--- src/rtl/mem_port_arbiter.sv ---
// mem_port_arbiter: fetch/data arbiter and fixed-latency sequencer for a single-ported unified memory
// Ports: clk/rst (async active-high); fetch f_req/f_addr -> f_gnt/f_done/f_rdata;
//        data d_req/d_we/d_addr/d_wdata -> d_gnt/d_done/d_rdata;
//        memory mem_addr/mem_wdata/mem_read/mem_write <- mem_rdata; busy while an access runs.
module mem_port_arbiter #(
  parameter int LATENCY      = 2,
  parameter int STARVE_LIMIT = 4
) (
  input  logic        clk,
  input  logic        rst,
  input  logic        f_req,
  input  logic [31:0] f_addr,
  output logic        f_gnt,
  output logic        f_done,
  output logic [31:0] f_rdata,
  input  logic        d_req,
  input  logic        d_we,
  input  logic [31:0] d_addr,
  input  logic [31:0] d_wdata,
  output logic        d_gnt,
  output logic        d_done,
  output logic [31:0] d_rdata,
  output logic [31:0] mem_addr,
  output logic [31:0] mem_wdata,
  output logic        mem_read,
  output logic        mem_write,
  input  logic [31:0] mem_rdata,
  output logic        busy
);
  typedef enum logic {IDLE, BUSY} state_t;
  state_t     state;
  logic [3:0] cnt;
  logic [3:0] starve_cnt;
  logic       owner_d;
  logic       we;
  logic       pick_f;
  // fetch wins when alone, or when data has starved it for STARVE_LIMIT grants
  assign pick_f    = f_req & (~d_req | (starve_cnt == 4'(STARVE_LIMIT)));
  assign busy      = (state == BUSY);
  assign mem_read  = busy & ~we;
  assign mem_write = busy & we;
  always_ff @(posedge clk or posedge rst) begin
    if (rst) begin
      state      <= IDLE;
      cnt        <= '0;
      starve_cnt <= '0;
      owner_d    <= 1'b0;
      we         <= 1'b0;
      mem_addr   <= '0;
      mem_wdata  <= '0;
      f_gnt      <= 1'b0;
      d_gnt      <= 1'b0;
      f_done     <= 1'b0;
      d_done     <= 1'b0;
      f_rdata    <= '0;
      d_rdata    <= '0;
    end else begin
      f_gnt  <= 1'b0;
      d_gnt  <= 1'b0;
      f_done <= 1'b0;
      d_done <= 1'b0;
      if (state == IDLE) begin
        if (f_req | d_req) begin
          state   <= BUSY;
          cnt     <= 4'(LATENCY - 1);
          owner_d <= ~pick_f;
          if (pick_f) begin
            f_gnt      <= 1'b1;
            we         <= 1'b0;
            mem_addr   <= f_addr;
            starve_cnt <= '0;
          end else begin
            d_gnt     <= 1'b1;
            we        <= d_we;
            mem_addr  <= d_addr;
            mem_wdata <= d_wdata;
            if (f_req && starve_cnt != 4'(STARVE_LIMIT))
              starve_cnt <= starve_cnt + 4'd1;
          end
        end
      end else if (cnt == 4'd0) begin
        state <= IDLE;
        if (owner_d) begin
          d_done <= 1'b1;
          if (!we) d_rdata <= mem_rdata;
        end else begin
          f_done  <= 1'b1;
          f_rdata <= mem_rdata;
        end
      end else begin
        cnt <= cnt - 4'd1;
      end
    end
  end
endmodule

--- config.mk ---
export PLATFORM = ihp-sg13g2
export DESIGN_NAME = mem_port_arbiter
export DESIGN_NICKNAME = d
export VERILOG_FILES = /design/src/rtl/mem_port_arbiter.sv
export SDC_FILE = /design/constraint.sdc
export NUM_CORES = 1
export LEC_CHECK = 0
export ABC_AREA = 1
export BUFFER_PORTS_ARGS = -buffer_cell sg13g2_buf_2
export CORE_MARGIN = 17
export CORE_UTILIZATION = 45
export CTS_BUF_LIST = sg13g2_buf_16
export CTS_CLUSTER_SIZE = 5
export DETAILED_ROUTE_END_ITERATION = 10
export PLACE_DENSITY = 0.78
export SYNTH_ARGS = -nofsm -noshare
export SYNTH_HDL_FRONTEND = slang
export SYNTH_SLANG_ARGS = --single-unit
--- constraint.sdc ---
create_clock -name clk -period 2.8 [get_ports clk]
set_clock_uncertainty 0.05 [all_clocks]
set_input_delay 0.14 -clock clk [delete_from_list [all_inputs] [get_ports clk]]
set_output_delay 0.14 -clock clk [all_outputs]
set_load 0.01 [all_outputs]
# After elaboration in Yosys (flattened, before gate mapping)
# Index checks and enable logic that the tools add are counted.
[op_classes] n_eq_ne=3 add_sub_neg=2 bitwise_logic=10 n_mux=22 reduce_logical=10
[op_table] cell="$mux 32" n=1
[op_table] cell="$mux 4" n=5
[op_table] cell="$mux 1" n=16
[op_table] cell="$reduce_and 3->1" n=3
[op_table] cell="$not 1->1" n=5
[op_table] cell="$add 4x1->4 const B" n=1
[op_table] cell="$eq 4x3->1 const B" n=1
[op_table] cell="$logic_not 4->1" n=1
[op_table] cell="$ne 4x3->1 const B" n=1
[op_table] cell="$reduce_and 2->1" n=2
[op_table] cell="$reduce_and 4->1" n=1
[op_table] cell="$reduce_bool 2->1" n=2
[op_table] cell="$sub 4x1->4 const B" n=1
[op_table] cell="$and 1x1->1" n=3
[op_table] cell="$ne 2x2->1 const B" n=1
[op_table] cell="$or 1x1->1" n=2
[op_table] cell="$logic_and 1x1->1" n=1
[totals] wordCells=60 register_bits=143 in_bits=133

# Depth between registers and ports, before layout
# Gate-level depths: netlist of the first run.
[depth] ltp_word=6 mapped_depth=10

# Least setup slack after synthesis of the first run
# OpenSTA, ideal clock, no wires.
[synth_timing] path_type="register to register" start="register state, in the netlist busy" end="register f_rdata[10]" stages_incl_launch_ff=10 arrival_time_ns=0.883 period_less_slack_ns=1.055 setup_ns=0.122 setup_slack_ns=1.745 cell_sequence="dfrbpq_1 -> buf_8 -> inv_2 -> nor2_2 -> nand2_2 -> nor2_1 -> buf_8 -> buf_4 -> nor2_1 -> a21oi_1"
[synth_via] elab_chain_len=1
[synth_lines] element="start, declared" line="31" source="state_t state;"
[synth_lines] element="start signal, assigned" line="44" source="state <= IDLE;"
[synth_lines] element="start signal, assigned" line="64" source="state <= BUSY;"
[synth_lines] element="start signal, assigned" line="82" source="state <= IDLE;"
[synth_lines] element="$reduce_and 3->1 (no source line)"
[synth_lines] element="end signal, assigned" line="88" source="f_rdata <= mem_rdata;"
[synth_lines] element="end, declared" line="15" source="output logic [31:0] f_rdata,"
# Every way passes these cells.
# A chain may end at the register's enable or synchronous reset.

# Worst setup path after layout of the first run
[layout_timing] start="register starve_cnt[0]" end="register mem_wdata[22]"
[layout_via] elab_chain_len=5
[layout_lines] element="start, declared" line="33" source="logic [3:0] starve_cnt;"
[layout_lines] element="start signal, assigned" line="78" source="starve_cnt <= starve_cnt + 4'd1;"
[layout_lines] element="$eq 4x3->1" line="38" source="assign pick_f = f_req & (~d_req | (starve_cnt == 4'(STARVE_LIMIT)));"
[layout_lines] element="$or 1x1->1" line="38"
[layout_lines] element="$and 1x1->1" line="38"
[layout_lines] element="$not 1->1 (no source line)"
[layout_lines] element="$reduce_and 3->1 (no source line)"
[layout_lines] element="end signal, assigned" line="76" source="mem_wdata <= d_wdata;"
[layout_lines] element="end, declared" line="24" source="output logic [31:0] mem_wdata,"
# Every way passes these cells.

==> results of run 1 <==
==> routing by layer <==
layer | global-route usage [%] | share of wire, %
Metal2 | 29.3 | 58
Metal3 | 14.4 | 37
Metal4 | 0.284 | 4.9
Metal5 | 0 | 0
==> placed cells by master (no fill, tap or decap), drive strengths merged, types with 5 or more instances in the layout <==
cell type | Yosys | routed
a21oi | 35 | 35
buf | 41 | 393
dfrbpq | 143 | 143
dlygate4sd3 | 0 | 63
inv | 143 | 158
nand2 | 171 | 171
nand3 | 66 | 66
nor2 | 45 | 45
nor3 | 5 | 5
o21ai | 71 | 71
==> path summary, 6_finish.rpt <==
| path | cells after the start | slack [ns] | startpoint | end |
|---|---|---|---|---|
| setup / recovery | 11 | 1.18 | starve_cnt[0] | mem_wdata[22] |
| hold / removal | 3 | 0.02 | mem_rdata[31] | f_rdata[31] |
| setup reg to reg | 11 | 1.18 | starve_cnt[0] | mem_wdata[22] |
| hold reg to reg | 2 | 0.24 | d_rdata[17] | d_rdata[17] |
| max in group asynchronous | 6 | 1.74 | rst | f_rdata[1] |
| min in group asynchronous | 2 | 0.07 | rst | d_rdata[10] |
==> stage by stage <==
stage               cells  utilization (%)  hold slack [ns]  cell area [µm²]
floorplan             725                -            0.200            11500
global placement     1028             56.6            0.226            14000
detailed placement   1028             56.6            0.230            14000
CTS                  1155             70.1          0.00192            17400
global route         1155             70.1           0.0138            17400
finish               1155             70.1           0.0173            17400
==> area by class of cell <==
type                    instances  share of cell area (%)
clock inverters                15                   0.470
flip-flops and latches        143                    40.3
repair buffers                407                    23.1
clock buffers                  49                    12.8
multi-input cells             398                    18.7
inverters                     143                    4.55
==> cells by family after synthesis <==
kind of cell	count (synthesis)	synth area share [%]
compound gates	107	8.43
xor+xnor	1	0.126
buf+inv	184	11.1
flops	143	60.7
simple gates	290	19.6
==> power breakdown <==
group	switching, mW	total [mW]	internal (mW)
clock network	0.865	3.41	2.55
logic	1.17	2.09	0.914
registers	0.339	4.40	4.06
total	2.38	9.90	7.52
==> worst max-delay path: stages (launching register included) <==
cell      delay, ns
dfrbpq_1       0.20
nor2_1         0.08
nand2_1        0.09
nand2_2        0.08
nand2_1        0.14
nand2_2        0.13
buf_1          0.17
buf_1          0.15
buf_1          0.13
buf_1          0.16
nand2_1        0.07
o21ai_1        0.05
==> sequential cells by signal, summed over array words and instances (netlist names) <==
register,cells
owner_d,1
we,1
mem_wdata,32
d_done,1
d_rdata,32
busy,1
f_rdata,32
f_done,1
mem_addr,32
cnt,4
f_gnt,1
d_gnt,1
starve_cnt,4
==> impl_metrics.yaml, run 1 <==
outcome:
  status: "finished, violations left"
  violations: "max-fanout violations"
floorplanning:
  die_h_um: 194
  row_count: 41
  die_area_um2: 37700
  ios: 268
  die_x_um: 194
  coreArea_um2: 24800
  taps: 0
  start_util_pct: 46.6
sta:
  setup_violations: 0
  fin_crit_ns: 1.62
  finalCritPeriodShare_pct: 57.9
  setup-tns-final_ns: 0
  rsz0062_at_grt: "no"
  tightestPinTransition_ns: 0.289
  setup_ws_ns: 1.18
  drv_fanout: 1
  slew_viol_final: 0
  max_freq_mhz: 616
  slew-limit-headroom_pct: 88.5
  hold_viol: 0
clock_tree:
  cts_setup_buffers: 0
  cts_resized: 0
  clock_latency_ns: 0.28
  root_buffer: "buf_16"
  hold_buffers: 63
  path_clk_slew_ns: 0.02
  cts-buffers-inserted: 49
  clock_sinks: 143
  cts_tree: "done"
  clk_path_buf_depth: 3
  htreeDepth: 5
routing:
  wl_metal3_um: 11300
  post-route-drc-count: 0
  drtIter0Drc: 315
  route.vias.total: 6235
  wl_metal2_um: 17600
  ant_nets: 0
  avgRoutedWirePerCell_um: 26.3
  drt_wl_total_um: 30300
  drt_pass1_iterations: 4
  metal4WireLength_um: 1480
  via_per_inst: 5.40
layout:
  fin_nets: 1275
  antennaDiodeCount: 0
  area_delta_synth_final_pct: 50.5
  fillers: 1086
  drive_above_1_share_pct: 28.3
  seqCellArea_um2: 7010
  multi_input_area_um2: 3250
global_routing:
  antenna_found_initial: 0
  grt_first_pass_wirelength_um: 44600
  grt_pass1_vias: 6215
  grt_max_degree: 17
  grt_usage_pct: 10.6
  gr-total-overflow: 0
power_and_ir_drop:
  power_mw: 9.90
  vdd_drop_max_mv: 6.43
  power_density_nw_per_um2: 570
  p_leak_nw: 633
flow_run:
  maxCapViolCount: 0
critical_path:
  required_ns: 2.90
  end_kind: "flip-flop"
  path_max_fanout: 8
  crit_path_start_kind: "flip-flop"
  critPathKind: "reg2reg"
  worst_ep_arrival_time_ns: 1.72
synthesis:
  synth_fp_nets: 858
  synth_area_leaders: "dfrbpq_1 61%, nand2_1 11%, inv_1 6.6%"
  syn_area_um2: 11500
  postSynthAreaPerCell_um2: 15.9
  synth.distinct_cells: 22
  synth.largest_area_cell: "dfrbpq_1"
  synth_seq_cells: 143
  synth_flop_cell: "dfrbpq_1"
  yosysWarnings: 1
  syn_inst: 725
  synth.top_cell.area_share_pct: 60.7
  seq_area_frac_synth_pct: 60.7
  yosysMostFrequentCell: "nand2_1"
  netlist_top_cells_count: "168 x nand2_1, 143 x dfrbpq_1, 140 x inv_1, 71 x o21ai_1, 66 x nand3_1"
placed_design:
  globalplace.congestion: 0.576
  dp_hpwl_um: 21900
  io_buffers: 267
  pre_cts_ws_ns: 1.06
hold_path:
  min_path_type: "in2reg"
Note: power is estimated with default switching activity, not from simulation.
==> run 2: changes to the inputs <==
Clock period 2.8 ns to 1.4 ns, I/O delays scaled along.
==> run 2 against run 1 <==
- the run still ends with max-fanout violations unresolved
- combinational power up 110%
- design area grew 4.7%
- global-route usage increased by 1.1 points
- count of clock-buffer cells in the layout unchanged
- setup slack worse by 1.0 ns
- flip-flop and latch count is the same
- utilization grew 3.3 points
- register-to-register slack lost 1.0 ns
- wire length rose by 9.6%
- sequential power is 100% higher
- hold slack better by 0.010 ns
- power increased by 100%
- critical endpoint is now mem_wdata[16]
- largest cell class unchanged
- largest power group unchanged
==> impl_metrics.yaml, run 2 (same netlist as run 1, synthesis figures left out) <==
placed_design:
  globalplace.congestion: 0.580
  dp_hpwl_um: 22300
  io_buffers: 267
flow_run:
  maxCapViolCount: 0
power_and_ir_drop:
  power_density_nw_per_um2: 1110
  vdd_drop_max_mv: 23.2
  p_leak_nw: 613
  power_mw: 20.1
sta:
  hold_viol: 0
  max_freq_mhz: 790
  timing.hold.ws_ns: 0.0275
  finalCritPeriodShare_pct: 90.4
  tightestPinTransition_ns: 0.267
  setup-tns-final_ns: 0
  fin_crit_ns: 1.27
  drv_fanout: 1
  slew_viol_final: 0
  slew-limit-headroom_pct: 89.4
  rsz0062_at_grt: "no"
  setup_violations: 0
critical_path:
  worst-path-buf-inv: 2
  critPathMaxStageDelay_ns: 0.19
  critPathKind: "reg2reg"
  cp_cell_sequence: "nor2_1 > nand2_1 > nand2_2 > nand2_1 > nand2_2 > buf_1 > buf_2 > nand2_1 > o21ai_1"
  rrSetupSlack_ns: 0.13
  worst_ep_arrival_time_ns: 1.36
  end_kind: "flip-flop"
  crit_family: "simple AND/OR/NAND/NOR gates"
  required_ns: 1.49
  reg2reg_from: "starve_cnt[0]"
  cp_slowest_cell: "dfrbpq_1"
  path_max_fanout: 8
  cp_common_cell: "nand2_1"
  r2r-end: "mem_wdata[16]"
  crit_path_start_kind: "flip-flop"
  reg2regPathDepth: 9
routing:
  drt_wl_total_um: 33200
  route.vias.total: 6841
  via_per_inst: 5.64
  avgRoutedWirePerCell_um: 27.4
  drt_pass1_iterations: 5
  ant_nets: 0
  drtIter0Drc: 550
  post-route-drc-count: 0
hold_path:
  whs_endpoint: "mem_addr[21]"
  min_path_type: "in2reg"
  holdPathStages: 5
  hp-start: "f_addr[21]"
floorplanning:
  die_x_um: 194
  taps: 0
  start_util_pct: 46.6
  die_h_um: 194
  ios: 268
  coreArea_um2: 24800
  die_area_um2: 37700
  row_count: 41
layout:
  fin_nets: 1332
  antennaDiodeCount: 0
  fillers: 978
  seqCellArea_um2: 7010
  multi_input_area_um2: 3250
  final_common_cell: "buf_2"
  drive_above_1_share_pct: 28.0
  finish.utilization_pct: 73.4
  area_delta_synth_final_pct: 57.6
  layout_common_cells: "277 x buf_2, 168 x nand2_1, 154 x inv_1"
global_routing:
  grt_first_pass_wirelength_um: 48900
  gr-total-overflow: 0
  grt_usage_pct: 11.7
  grt_pass1_vias: 6481
  antenna_found_initial: 0
  grt_max_degree: 17
clock_tree:
  cts_setup_buffers: 0
  htreeDepth: 5
  root_buffer: "buf_16"
  cts-buffers-inserted: 49
  path_clk_slew_ns: 0.02
  clock_latency_ns: 0.28
  clock_sinks: 143
  clk_path_buf_depth: 3
  cts_tree: "done"
outcome:
  status: "finished, violations left"
  violations: "max-fanout violations"
[run 2: cell type report]
class | instances | share of cell area [%]
clock buffer | 49 | 12.2
clock inverter | 15 | 0.449
inverter | 143 | 4.36
multi-input combinational | 398 | 17.9
sequential | 143 | 38.5
timing repair buffer | 464 | 26.5
[run 2: tightest hold or removal path: stages]
cell and delay, ns:
buf_2 0.05, inv_1 0.03, nand3_1 0.04, nand3_1 0.08, nand2_1 0.04
[run 2: how the worst max path moves through the flow]
stage	endpoint	depth (start not counted)	slack, ns	start
after global routing	mem_addr[9]	10	0.03	starve_cnt[0]
after CTS	mem_addr[14]	9	0.1	starve_cnt[0]
final	mem_wdata[16]	9	0.13	starve_cnt[0]
after floorplan	f_rdata[10]	9	0.35	busy
after detailed placement	mem_addr[14]	9	0.11	starve_cnt[0]
after global placement	mem_addr[6]	10	0.16	starve_cnt[2]
[run 2: layer usage]
layer   routed length, µm  track usage [%]
Metal2              18800             33.3
Metal3              12000             14.9
Metal4               2410            0.757
Metal5                  0                0
[run 2: where the power goes]
group,switching (mW),internal (mW)
logic,2.46,1.96
registers,0.704,8.11
clock network,1.77,5.09
total,4.93,15.2
[run 2: timing repair]
action	CTS	global route
resized for setup	0	3
endpoints found under the hold margin	129	0
endpoints found under the setup margin	0	10
hold buffers	101	0
[run 2: metrics by stage]
| stage | std cells | area (µm²) | worst slack, ns |
|---|---|---|---|
| after floorplan | 725 | 11500 | 0.345 |
| after global placement | 1047 | 14200 | 0.164 |
| after detailed placement | 1047 | 14200 | 0.107 |
| after CTS | 1212 | 18200 | 0.0956 |
| after global routing | 1212 | 18200 | 0.0318 |
| final | 1212 | 18200 | 0.134 |
==> run 3: changes to the inputs <==
Clock period 1.4 ns to 1 ns, I/O delays scaled along.
==> run 3 against run 2 <==
- power up 59%
- the flow finishes with violations (max-fanout violations, negative setup slack)
- utilization up 13 points
- register-to-register slack worse by 0.42 ns
- cell count up 5.9%
- global-route usage up 1.6 points
- largest cell class is now buffers
- largest power group unchanged
- design area up 17%
==> impl_metrics.yaml, run 3 (same netlist as run 1, synthesis figures left out) <==
global_routing:
  grt_first_pass_wirelength_um: 55300
  antenna_found_initial: 0
  grt_usage_pct: 13.3
  grt_pass1_vias: 7173
  gr-total-overflow: 0
  grt_max_degree: 17
sta:
  setup_ws_ns: -0.284
  slew_viol_final: 0
  rsz0062_at_grt: "yes"
  hold_viol: 0
  tightestPinTransition_ns: 0.221
  timing.hold.ws_ns: 0.0118
  slew-limit-headroom_pct: 91.2
  setup_violations: 135
  drv_fanout: 1
  finalCritPeriodShare_pct: 128
  fin_crit_ns: 1.28
  max_freq_mhz: 779
critical_path:
  r2r-end: "d_rdata[13]"
  cp_common_cell: "nor2_2"
  critPathKind: "reg2reg"
  crit_path_start_kind: "flip-flop"
  reg2reg_from: "busy"
  cp_slowest_cell: "dfrbpq_2"
  critPathMaxStageDelay_ns: 0.19
  worst_ep_arrival_time_ns: 1.36
  path_max_fanout: 7
  cp_cell_sequence: "inv_2 > nor2_2 > nand2_2 > buf_1 > nor2_2 > nand2b_2 > buf_8 > buf_16 > o21ai_1"
  end_kind: "flip-flop"
  reg2regPathDepth: 9
  rrSetupSlack_ns: -0.28
  required_ns: 1.07
hold_path:
  hp-start: "f_addr[18]"
  whs_endpoint: "mem_addr[18]"
  min_path_type: "in2reg"
  holdPathStages: 5
routing:
  avgRoutedWirePerCell_um: 34.3
  via_per_inst: 6.15
  drt_wl_total_um: 44100
  ant_nets: 0
  drtIter0Drc: 785
  drt_pass1_iterations: 4
  route.vias.total: 7888
  post-route-drc-count: 0
floorplanning:
  die_h_um: 194
  die_x_um: 194
  ios: 268
  die_area_um2: 37700
  start_util_pct: 46.6
  row_count: 41
  taps: 0
  coreArea_um2: 24800
placed_design:
  pre_cts_ws_ns: -0.342
  placed_cells: 1073
  io_buffers: 267
  dp_hpwl_um: 22600
  dpl_cell_area_um2: 14800
  globalplace.congestion: 0.578
power_and_ir_drop:
  vdd_drop_max_mv: 18.0
  power_density_nw_per_um2: 1500
  p_leak_nw: 523
layout:
  layout_common_cells: "299 x buf_2, 154 x inv_1, 140 x dfrbpq_1"
  fin_area_um2: 21300
  finish.utilization_pct: 86.0
  final_cells: 1283
  fin_nets: 1403
  final_common_cell: "buf_2"
  antennaDiodeCount: 0
  area_delta_synth_final_pct: 84.7
  drive_above_1_share_pct: 43.9
  fillers: 643
clock_tree:
  path_clk_slew_ns: 0.02
  cts_tree: "done"
  clock_sinks: 143
  clk_path_buf_depth: 3
  htreeDepth: 5
  root_buffer: "buf_16"
  clock_latency_ns: 0.29
  cts-buffers-inserted: 49
outcome:
  status: "finished, violations left"
  violations: "max-fanout violations, negative setup slack"
flow_run:
  maxCapViolCount: 0
==> run 3: cell count changes in the layout (fill, tap and decap cells not counted), sizes merged <==
| cell | previous run | this run |
|---|---|---|
| dlygate4sd3 | 101 | 115 |
| buf | 412 | 469 |
==> run 3: worst max-delay path by stage <==
stage	end	startpoint	slack, ns
after floorplan	d_rdata[0]	busy	0.009
after global placement	mem_addr[0]	starve_cnt[0]	-0.07
after detailed placement	mem_wdata[29]	starve_cnt[2]	-0.34
after CTS	d_rdata[25]	busy	-0.08
after global routing	d_rdata[14]	busy	-0.35
final	d_rdata[13]	busy	-0.28
==> run 3: worst max-delay path, delay by kind of cell, from the launching register on <==
| kind | cells | cell delay [ns] |
|---|---|---|
| AND/OR/NAND/NOR | 4 | 0.36 |
| flip-flops | 1 | 0.19 |
| buffers and inverters | 4 | 0.35 |
| AO/OA/AOI/OAI | 1 | 0.17 |
==> run 3: cell type report <==
class | count | area, µm² | share of cell area (%)
inverters | 143 | 797 | 3.74
clock buffers | 49 | 2220 | 10.4
clock inverters | 15 | 81.6 | 0.383
repair buffers | 535 | 7420 | 34.8
multi-input cells | 398 | 3780 | 17.7
flip-flops and latches | 143 | 7010 | 32.9
==> run 3: power breakdown <==
| part | switching (mW) | internal (mW) |
|---|---|---|
| registers | 1.25 | 11.4 |
| logic | 4.61 | 4.87 |
| clock network | 2.63 | 7.14 |
| total | 8.49 | 23.4 |
==> run 3: through the flow <==
| step | total power, mW | TNS (ns) |
|---|---|---|
| finish | 31.9 | -15.26 |
| global placement | 18.4 | -1.28 |
| floorplan | 15.0 | 0 |
| global route | 32.9 | -22.28 |
| detailed placement | 18.6 | -4.88 |
| CTS | 29.4 | -3.42 |
==> run 3: what timing repair did <==
action | in CTS | in global routing
setup buffers | 17 | 25
pin swaps | 11 | 38
gates resized for setup | 95 | 160
endpoints found under the setup margin | 117 | 141
endpoints found under the hold margin | 128 | 0
hold buffers | 115 | 0
==> run 3: per-layer routing <==
metal / wire length [µm] / global-route usage (%)
Metal2: 24500 / 37.8
Metal3: 14400 / 16.1
Metal4: 5150 / 1.69
Metal5: 4 / 0
